### src/rtl/pc_pkg.sv
// Shared select encodings and PC type for the fetch-stage next-PC selector.
package pc_pkg;

  localparam int unsigned PC_AW = 5;

  localparam logic PC_SEL_SEQ = 1'b0;
  localparam logic PC_SEL_BR  = 1'b1;

  typedef logic [PC_AW-1:0] pc_t;

endpackage

### src/rtl/mux2.sv
// Width-parameterized 2:1 combinational multiplexer; an unknown select yields all-X.
module mux2 #(
  parameter int unsigned W = 5
) (
  input  logic [W-1:0] a,
  input  logic [W-1:0] b,
  input  logic         sel,
  output logic [W-1:0] y
);
  import pc_pkg::*;

  always_comb begin
    y = 'x;
    case (sel)
      PC_SEL_SEQ: y = a;
      PC_SEL_BR:  y = b;
      default:    y = 'x;
    endcase
  end

endmodule

### src/rtl/pc_src_select.sv
// Next-PC source selector with registered PC. Define PC_SRC_CNT_EN to add a
// wrapping taken-branch counter (taken_cnt).
module pc_src_select
  import pc_pkg::*;
#(
  parameter int unsigned    AW     = PC_AW,
  parameter logic [AW-1:0]  RST_PC = '0,
  parameter int unsigned    CNT_W  = 8
) (
  input  logic             clk,
  input  logic             rst,
  input  logic [AW-1:0]    in_adder1,
  input  logic [AW-1:0]    in_adder2,
  input  logic             cntrl_pc_src,
  input  logic             stall,
`ifdef PC_SRC_CNT_EN
  output logic [CNT_W-1:0] taken_cnt,
`endif
  output logic [AW-1:0]    out_pc,
  output logic [AW-1:0]    pc_q
);

  logic [AW-1:0] pc_d;

  mux2 #(
    .W (AW)
  ) u_mux2 (
    .a   (in_adder1),
    .b   (in_adder2),
    .sel (cntrl_pc_src),
    .y   (out_pc)
  );

  always_comb begin
    pc_d = pc_q;
    if (!stall) pc_d = out_pc;
  end

  always_ff @(posedge clk or posedge rst) begin
    if (rst) pc_q <= RST_PC;
    else     pc_q <= pc_d;
  end

`ifdef PC_SRC_CNT_EN
  logic [CNT_W-1:0] taken_cnt_d;

  // Counts only edges that actually load a branch target.
  always_comb begin
    taken_cnt_d = taken_cnt;
    if (!stall && (cntrl_pc_src == PC_SEL_BR)) taken_cnt_d = taken_cnt + 1'b1;
  end

  always_ff @(posedge clk or posedge rst) begin
    if (rst) taken_cnt <= '0;
    else     taken_cnt <= taken_cnt_d;
  end
`endif

endmodule

### config.mk
export PLATFORM = asap7
export DESIGN_NAME = pc_src_select
export DESIGN_NICKNAME = d
export VERILOG_FILES = /design/src/rtl/pc_pkg.sv /design/src/rtl/mux2.sv /design/src/rtl/pc_src_select.sv
export SDC_FILE = /design/constraint.sdc
export NUM_CORES = 1
export LEC_CHECK = 0
export ABC_AREA = 1
export BUFFER_PORTS_ARGS = -buffer_cell BUFx2_ASAP7_75t_R
export CORE_AREA = 1 1 5.1 5.3
export CORNER = BC
export DETAILED_ROUTE_END_ITERATION = 8
export DIE_AREA = 0 0 6.1 6.3
export PLACE_DENSITY = 0.78
export SLEW_MARGIN = 20
export SYNTH_ARGS = -nofsm -noshare
export SYNTH_HDL_FRONTEND = slang
export SYNTH_HIERARCHICAL = 1
export SYNTH_MINIMUM_KEEP_SIZE = 0
export SYNTH_SLANG_ARGS = --single-unit
### constraint.sdc
# times in ps, capacitances in fF
create_clock -name clk -period 167 [get_ports clk]
set_input_delay 0 -clock clk [delete_from_list [all_inputs] [get_ports clk]]
set_output_delay 0 -clock clk [all_outputs]
set_load 2 [all_outputs]
; Word level (Yosys, flattened, before mapping)
; Index checks and enable logic that the tools add are counted.
[totals]
register_bits = 5
input_bits = 14
out_inout_bits = 10
wordCells = 3
[classes]
muxes = 1
bitwise_logic = 1
[op_table]
columns = op, n
row1 = 5-bit case mux with 2 select lines, 1
row2 = 1-bit NOT, 1

; Depth between registers and ports, before layout
; Gate-level depths: netlist of the first run.
[logic_depth]
ltp_word = 2
depth_mapped = 6
ltp_nobuf = 5

; Modules after synthesis
; The synthesis of the first run kept the hierarchy.
[modules_own_cells]
columns = module, instances, cells_per_inst, area_each_um2, seq_area_each_um2
row1 = pc_src_select, 1, 28, 4.359, 1.895
row2 = mux2, 1, 17, 2.304, 0.000

; Worst setup path before layout of the first run
; Ideal clock, no wire load.
[synth_timing]
path_type = reg-to-reg
startpoint = register pc_q[2] (netlist name)
endpoint = register pc_q[2]
setup_ps = 14.7
arrival_time_ps = 63.6
t_required_ps = 152.3
path_slack_ps = 88.7
path_stages_with_launch = 3
n_path_buf = 0
period_less_slack_ps = 78.3
cell_sequence = DFFASRHQNx1 > AND2x4 > NOR2x2
[synth_lines]
columns = item, line_no
row1 = "end signal, assigned", pc_src_select.sv:41  ; else pc_q <= pc_d;
row2 = "end, declared", pc_src_select.sv:20  ; output logic [AW-1:0] pc_q

; Worst setup path in the final report of the first run
[layout_timing]
startpoint = register pc_q[1]
endpoint = output pc_q[1]
; No word-level cell between the ends.

==> results of run 1 <==
## synthesized netlist by cell type, drive strengths merged
cell | count | area [um2]
AND2 | 5 | 0.7290
BUF | 2 | 0.5249
DFFASRHQN | 5 | 1.895
INV | 7 | 0.4082
NAND2 | 15 | 1.895
NOR2 | 10 | 1.166
TIEHI | 1 | 0.04374
## cell type report
class	count	area share, %
Timing Repair Buffer	25	19.59
Inverter	7	4.389
Clock buffer	4	3.135
Sequential cell	5	20.38
Tap cell	30	9.404
Tie cell	5	2.351
Multi-Input combinational cell	30	40.75
## final timing paths
kind / endpoint / start / slack (ps)
max reg2reg: pc_q[1] / pc_q[1] / 86
max: pc_q[1] / pc_q[1] / 73
min in group clk: pc_q[1] / in_adder2[1] / 5
min reg2reg: pc_q[2] / pc_q[2] / 50
min: pc_q[1] / rst / 0.6
max in group asynchronous: pc_q[3] / rst / 156
## placed cells by master, fill, tap and decap left out
cell,synthesis,layout
TIEHIx1,1,5
NAND2x1,5,5
NOR2x2,5,5
NAND2x2,10,10
NOR2x1,5,5
BUFx2,0,29
AND2x4,5,5
INVx1,6,6
DFFASRHQNx1,5,5
INVx8,1,1
## per-layer routing
metal  share of wire, %  track usage [%]
M7                    0                0
M6                    0                0
M5                   12            4.461
M4                   13            1.950
M3                   45            7.160
M2                   28            5.664
## worst reg2reg max path, delay by kind of cell, from the launching register on
family / cells / stage delay [ps]
simple gates: 2 / 25
flops: 1 / 44
## power breakdown
part,total [mW],internal (mW),switching (mW)
Combinational,0.0617,0.0290,0.0327
Sequential,0.0478,0.0442,0.00360
Clock,0.0495,0.0313,0.0181
## kinds of logic after synthesis
logic type	after synthesis	synth area share (%)
simple gates	30	56.89
buf+inv	9	14.00
other cells	1	0.6565
flops	5	28.45
## per-stage QoR
stage	total power [mW]	setup WS (ps)	util (%)	hold WS [ps]
after floorplan	0.09443	88.67	-	-2.207
after CTS	0.1603	71.85	56.71	0.6811
final	0.1589	72.75	56.71	0.5872
after global placement	0.1094	76.32	54.04	9.192
after detailed placement	0.1098	74.92	54.04	9.082
after global routing	0.1649	68.16	56.71	0.7890
==> flow_metrics.env, run 1 <==
export IMPL_pin_count=24
export IMPL_top_register="pc_q"
export IMPL_synth_warnings=33
export IMPL_fin_area_um2=9.302
export IMPL_slew_headroom_pct=87.29
export IMPL_clkLatencyLatePin_ps=26
export IMPL_largest_reg_flops=5
export IMPL_ir_drop_mv=4.452
export IMPL_grt_usage_pct=3.871
export IMPL_cts_resized=0
export IMPL_clockRootBuffer="BUFx2"
export IMPL_drt_iter0_drc=2
export IMPL_reg2reg_depth=2
export IMPL_wl_m2_um=28
export IMPL_cts_reportedPaths_clkPinSlew_ps=9
export IMPL_slowest_delay_ps=44
export IMPL_finalHoldViolCount=0
export IMPL_port_buffer_count=23
export IMPL_die_x_um=6.100
export IMPL_drtPass1Iterations=2
export IMPL_setup_worst_path_end_class="output pin"
export IMPL_grt_pass1_wl_um=180
export IMPL_routabilityCongestion=0.4775
export IMPL_crit_required_ps=167
export IMPL_drc=0
export IMPL_rsz0062_at_grt="no"
export IMPL_dp_hpwl_um=92
export IMPL_skew_ps=0
export IMPL_p_leak_nw=5.662
export IMPL_overflow=0
export IMPL_grt_max_degree=11
export IMPL_die_area_um2=38.43
export IMPL_cts_tree="built"
export IMPL_cts_hold_buf=2
export IMPL_via_per_inst=3.925
export IMPL_synth_avg_cell_area_um2=0.1481
export IMPL_setup_viol=0
export IMPL_final_setup_tns_ps=0
export IMPL_stdcell_count=106
export IMPL_wirelength_um=100
export IMPL_fill_cells=100
export IMPL_place_area_um2=8.865
export IMPL_die_h_um=6.300
export IMPL_cts_buffers=3
export IMPL_core_area_um2=16.40
export IMPL_wire_per_inst_um=0.9434
export IMPL_initial_utilization_pct=40.62
export IMPL_syn_inst=45
export IMPL_ff_latch_area_um2=1.895
export IMPL_m3_length_um=45
export IMPL_cts_htree_levels=1
export IMPL_syn_to_final_growth_pct=39.61
export IMPL_ant_nets=0
export IMPL_arrival_ps=94
export IMPL_ys_seq_elements=5
export IMPL_syn_area_um2=6.663
export IMPL_clockBufferDepth=2
export IMPL_p_per_area_nw_per_um2=17090
export IMPL_critical_path_depth=2
export IMPL_start_kind="register"
export IMPL_critPathMaxFanout=2
export IMPL_antenna_cells=0
export IMPL_seq_area_frac_synth_pct=28.45
export IMPL_holdCritPathClass="in -> async"
export IMPL_top_regs="pc_q (5)"
export IMPL_outcome="complete, no violations"
export IMPL_grt_pass1_vias=484
export IMPL_rows=15
export IMPL_max_clock_freq_mhz=10610
export IMPL_finalCritPeriodShare_pct=56.44
export IMPL_tightestPinTransition_ps=40.66
export IMPL_critical_path_class="reg -> out"
export IMPL_critical_path_cell_chain="INVx1, BUFx2"
export IMPL_postCtsSetupRepairBufs=0
export IMPL_cap_violations=0
export IMPL_cts_sinks=5
export IMPL_dp_cells=100
export IMPL_final_nets=91
export IMPL_drive_gt1_share_pct=65.79
export IMPL_multi_input_area_um2=3.791
export IMPL_drv_slew=0
export IMPL_crit_slowest_cell="DFFASRHQNx1"
export IMPL_routed_wl_m4_um=13
export IMPL_synth_cell_types=10
export IMPL_critPathBufInv=2
export IMPL_cp_top_family="flip-flops"
export IMPL_period_minus_slack_ps=94.25
export IMPL_vias=416
Power figures use the tool's default switching activity.
==> run 2, diff against run 1 <==
Clock period 167 ps to 90 ps, I/O delays scaled along.
==> flow_metrics.env, run 2 (synthesis gave the netlist of run 1 again) <==
export IMPL_ff_latch_area_um2=1.895
export IMPL_total_power_mw=0.3128
export IMPL_critical_path_class="reg -> reg"
export IMPL_critPathBufInv=1
export IMPL_skew_ps=0
export IMPL_ant_nets=0
export IMPL_rsz0062_at_grt="yes"
export IMPL_core_area_um2=16.40
export IMPL_clockBufferDepth=2
export IMPL_cts_sinks=5
export IMPL_clockRootBuffer="BUFx2"
export IMPL_reg2reg_to="pc_q[0]"
export IMPL_wirelength_um=102
export IMPL_top_regs="pc_q (5)"
export IMPL_violations="setup timing"
export IMPL_layout_commonest_cell="BUFx2"
export IMPL_pin_count=24
export IMPL_crit_required_ps=103
export IMPL_drv_slew=0
export IMPL_cts_reportedPaths_clkPinSlew_ps=9
export IMPL_finalHoldViolCount=0
export IMPL_final_nets=96
export IMPL_period_minus_slack_ps=91.27
export IMPL_wire_per_inst_um=0.9189
export IMPL_cap_violations=0
export IMPL_hold_slack_ps=0.4100
export IMPL_tightestPinTransition_ps=41.23
export IMPL_final_setup_tns_ps=-5.679
export IMPL_critPathMaxFanout=2
export IMPL_critical_path_depth=3
export IMPL_slew_headroom_pct=87.12
export IMPL_vias=452
export IMPL_ir_drop_mv=7.906
export IMPL_die_x_um=6.100
export IMPL_drt_iter0_drc=0
export IMPL_dp_hpwl_um=87.90
export IMPL_routed_wl_m4_um=16
export IMPL_p_per_area_nw_per_um2=31880
export IMPL_largest_reg_flops=5
export IMPL_start_kind="register"
export IMPL_setup_worst_path_end_class="register"
export IMPL_routabilityCongestion=0.4802
export IMPL_die_h_um=6.300
export IMPL_slowest_delay_ps=42
export IMPL_fill_cells=87
export IMPL_clkLatencyLatePin_ps=26
export IMPL_arrival_ps=105
export IMPL_rows=15
export IMPL_setup_ws_ps=-1.273
export IMPL_drc=0
export IMPL_via_per_inst=4.072
export IMPL_setup_viol=9
export IMPL_critical_path_cell_chain="BUFx3, AND2x4, NOR2x2"
export IMPL_outcome="complete, but fails checks"
export IMPL_m3_length_um=45
export IMPL_overflow=0
export IMPL_multi_input_area_um2=3.791
export IMPL_drive_gt1_share_pct=67.90
export IMPL_cts_buffers=3
export IMPL_pre_cts_ws_ps=-1.812
export IMPL_finalCritPeriodShare_pct=101.4
export IMPL_cp_top_family="flip-flops"
export IMPL_max_clock_freq_mhz=10960
export IMPL_grt_pass1_vias=497
export IMPL_antenna_cells=0
export IMPL_syn_to_final_growth_pct=47.27
export IMPL_p_leak_nw=6.092
export IMPL_timing_rr_start="pc_q[0]"
export IMPL_grt_pass1_wl_um=177
export IMPL_top_register="pc_q"
export IMPL_initial_utilization_pct=40.62
export IMPL_wl_m2_um=27
export IMPL_grt_usage_pct=3.833
export IMPL_crit_slowest_cell="DFFASRHQNx1"
export IMPL_die_area_um2=38.43
export IMPL_cts_tree="built"
export IMPL_port_buffer_count=23
export IMPL_holdCritPathClass="in -> async"
export IMPL_r2r_slack_ps=-1
export IMPL_most_common_layout_cells="BUFx2, BUFx3, NAND2x2"
export IMPL_drtPass1Iterations=1
export IMPL_grt_max_degree=11
export IMPL_reg2reg_depth=3
export IMPL_cts_htree_levels=1
[run 2: changes by cell type in the layout (fill, tap and decap cells not counted)]
cell and delta:
BUFx3 +10, BUFx2 -5
[run 2: metrics by stage]
stage / instance area, um2 / util [%] / std cells
2_1_floorplan: 6.838 / - / 49
3_3_place_gp: 8.865 / 54.04 / 100
3_5_place_dp: 8.865 / 54.04 / 100
4_1_cts: 9.812 / 59.82 / 111
5_1_grt: 9.812 / 59.82 / 111
6_report: 9.812 / 59.82 / 111
[run 2: tightest hold or removal path: cells and delay by family]
kind / cells / cell delay [ps]
buffers and inverters: 4 / 48
[run 2: final cells by class]
cell class / count / area share, %
repair buffers: 30 / 23.77
multi-input cells: 30 / 38.63
flip-flops and latches: 5 / 19.32
clock buffers: 4 / 2.972
well taps: 30 / 8.915
inverters: 7 / 4.160
tie cells: 5 / 2.229
[run 2: per-layer routing]
metal  vias to the layer above  global-route usage [%]  share of wire [%]
M2                         219                   5.670                 26
M5                           0                   4.026                 12
M1                         191                       -                  -
M6                           0                       0                  0
M4                          15                   2.638                 16
M3                          27                   6.835                 44
M7                           -                       0                  0
[run 2: worst max path at each step]
| stage | start | end |
|---|---|---|
| 2_1_floorplan | pc_q[2] | pc_q[2] |
| 3_5_place_dp | cntrl_pc_src | pc_q[2] |
| 6_report | pc_q[0] | pc_q[0] |
| 4_1_cts | pc_q[1] | pc_q[1] |
| 3_3_place_gp | cntrl_pc_src | pc_q[2] |
| 5_1_grt | pc_q[1] | pc_q[1] |
[run 2: what timing repair did]
action | in CTS | in global routing
setup buffers | 5 | 0
endpoints found under the setup margin | 5 | 10
endpoints found under the hold margin | 5 | 0
resized for setup | 5 | 0
cloned | 0 | 0
hold buffers | 2 | 0
[run 2: where the power goes]
group	internal (mW)	switching, mW	leakage [nW]
Clock	0.0581	0.0340	0.174
Combinational	0.0683	0.0653	5.31
Sequential	0.0820	0.00515	0.605
Total	0.208	0.104	6.09
==> run 3, diff against run 2 <==
Settings changed: BUFFER_PORTS_ARGS -buffer_cell BUFx2_ASAP7_75t_R to default, DONT_BUFFER_PORTS from default to 1, PLACE_DENSITY 0.78 to 0.64.
==> flow_metrics.env, run 3 (synthesis gave the netlist of run 1 again) <==
export IMPL_seqPwrFrac_pct=32.1
export IMPL_p_int_mw=0.1851
export IMPL_critPathBufInv=1
export IMPL_cts_buffers=3
export IMPL_fill_cells=98
export IMPL_cp_top_family="flip-flops"
export IMPL_total_power_mw=0.2772
export IMPL_p_sw_share_pct=33.22
export IMPL_drc=0
export IMPL_rsz0062_at_grt="no"
export IMPL_crit_slowest_cell="DFFASRHQNx1"
export IMPL_hold_slack_ps=4.485
export IMPL_top_regs="pc_q (5)"
export IMPL_die_area_um2=38.43
export IMPL_reg2reg_depth=2
export IMPL_grt_max_degree=11
export IMPL_max_clock_freq_mhz=11860
export IMPL_grt_usage_pct=3.678
export IMPL_pwr_share_comb_pct=35.4
export IMPL_rows=15
export IMPL_finalHoldViolCount=0
export IMPL_drtPass1Iterations=2
export IMPL_cts_htree_levels=1
export IMPL_cts_reportedPaths_clkPinSlew_ps=9
export IMPL_m3_length_um=42
export IMPL_arrival_ps=84
export IMPL_critPathMaxFanout=2
export IMPL_start_kind="register"
export IMPL_tightestPinTransition_ps=39.62
export IMPL_top_register="pc_q"
export IMPL_drv_slew=0
export IMPL_holdCritPathClass="in -> reg"
export IMPL_clkLatencyLatePin_ps=25
export IMPL_timing_rr_start="pc_q[1]"
export IMPL_critical_path_class="reg -> out"
export IMPL_power_switching_mw=0.09208
export IMPL_multi_input_area_um2=3.791
export IMPL_most_common_layout_cells="BUFx2, NAND2x2, INVx1"
export IMPL_reg2reg_to="pc_q[1]"
export IMPL_grt_pass1_vias=457
export IMPL_period_minus_slack_ps=84.31
export IMPL_clockBufferDepth=2
export IMPL_port_buffer_count=0
export IMPL_via_per_inst=3.980
export IMPL_cts_tree="built"
export IMPL_layout_commonest_cell="BUFx2"
export IMPL_final_setup_tns_ps=0
export IMPL_drt_iter0_drc=4
export IMPL_p_per_area_nw_per_um2=31530
export IMPL_ant_nets=0
export IMPL_largest_reg_flops=5
export IMPL_wl_m2_um=28
export IMPL_wire_per_inst_um=1.000
export IMPL_skew_ps=0
export IMPL_slew_headroom_pct=87.62
export IMPL_cap_violations=0
export IMPL_setup_worst_path_end_class="output pin"
export IMPL_core_area_um2=16.40
export IMPL_setup_viol=0
export IMPL_min_to="pc_q[2]"
export IMPL_wirelength_um=99
export IMPL_cts_sinks=5
export IMPL_outcome="complete, no violations"
export IMPL_pin_count=24
export IMPL_p_leak_nw=5.423
export IMPL_critical_path_cell_chain="INVx1"
export IMPL_clockRootBuffer="BUFx2"
export IMPL_worstHoldStart="in_adder1[2]"
export IMPL_finalCritPeriodShare_pct=93.67
export IMPL_final_nets=84
export IMPL_ff_latch_area_um2=1.895
export IMPL_routed_wl_m4_um=12
export IMPL_overflow=0
export IMPL_die_x_um=6.100
export IMPL_die_h_um=6.300
export IMPL_slowest_delay_ps=44
export IMPL_initial_utilization_pct=40.62
export IMPL_vias=394
export IMPL_clkPwrFrac_pct=32.6
export IMPL_drive_gt1_share_pct=62.32
export IMPL_dp_hpwl_um=85.90
export IMPL_ir_drop_mv=6.483
export IMPL_holdPathStages=5
export IMPL_crit_required_ps=90
export IMPL_r2r_slack_ps=8
export IMPL_grt_pass1_wl_um=172
export IMPL_syn_to_final_growth_pct=31.95
export IMPL_routabilityCongestion=0.4673
export IMPL_antenna_cells=0
[run 3: power by group through the flow]
| stage | clock, mW | sequential [mW] | combinational [mW] |
|---|---|---|---|
| 3_3_place_gp | 0 | 0.0900 | 0.0742 |
| 3_5_place_dp | 0 | 0.0902 | 0.0748 |
| 4_1_cts | 0.0912 | 0.0892 | 0.0993 |
| 5_1_grt | 0.0962 | 0.0897 | 0.103 |
| 2_1_floorplan | 0 | 0.0892 | 0.0860 |
| 6_report | 0.0902 | 0.0889 | 0.0980 |
[run 3: area by class of cell]
class | instances | share of cell area [%]
flip-flops and latches | 5 | 21.56
clock buffers | 4 | 3.317
tie cells | 5 | 2.488
repair buffers | 18 | 14.93
well taps | 30 | 9.950
inverters | 7 | 4.643
multi-input cells | 30 | 43.12
[run 3: worst reg2reg max path: stages (launching register included)]
cell and delay, ps:
DFFASRHQNx1 44, AND2x4 19, NOR2x2 6
[run 3: through the flow]
step	setup WS (ps)	cells	area, um2	util (%)
finish	5.695	99	8.792	53.60
global route	1.176	99	8.792	53.60
CTS	4.515	99	8.792	53.60
detailed placement	8.814	77	7.188	43.82
global placement	9.674	77	7.188	43.82
floorplan	11.67	49	6.838	-
[run 3: worst max path at each step]
stage / slack, ps / startpoint / to / depth (start not counted)
after detailed placement: 9 / pc_q[1] / pc_q[1] / 2
after global placement: 10 / pc_q[4] / pc_q[4] / 2
after floorplan: 12 / pc_q[2] / pc_q[2] / 2
final: 6 / pc_q[1] / pc_q[1] / 1
after global routing: 1 / pc_q[1] / pc_q[1] / 1
after CTS: 5 / pc_q[1] / pc_q[1] / 1
[run 3: per-layer routing]
layer | vias to the layer above | GRT usage, % | part of all wire [%]
M4 | 14 | 2.179 | 12
M6 | 0 | 0 | 0
M7 | - | 0 | 0
M1 | 167 | - | -
M2 | 189 | 5.458 | 28
M3 | 24 | 6.591 | 42
M5 | 0 | 4.135 | 15
[run 3: repair_timing]
item                                   in CTS  in global routing
endpoints found under the hold margin      10                  0
setup buffers                               0                  0
setup endpoints to repair                   0                  0
resized for setup                           0                  0
hold buffers                               18                  0
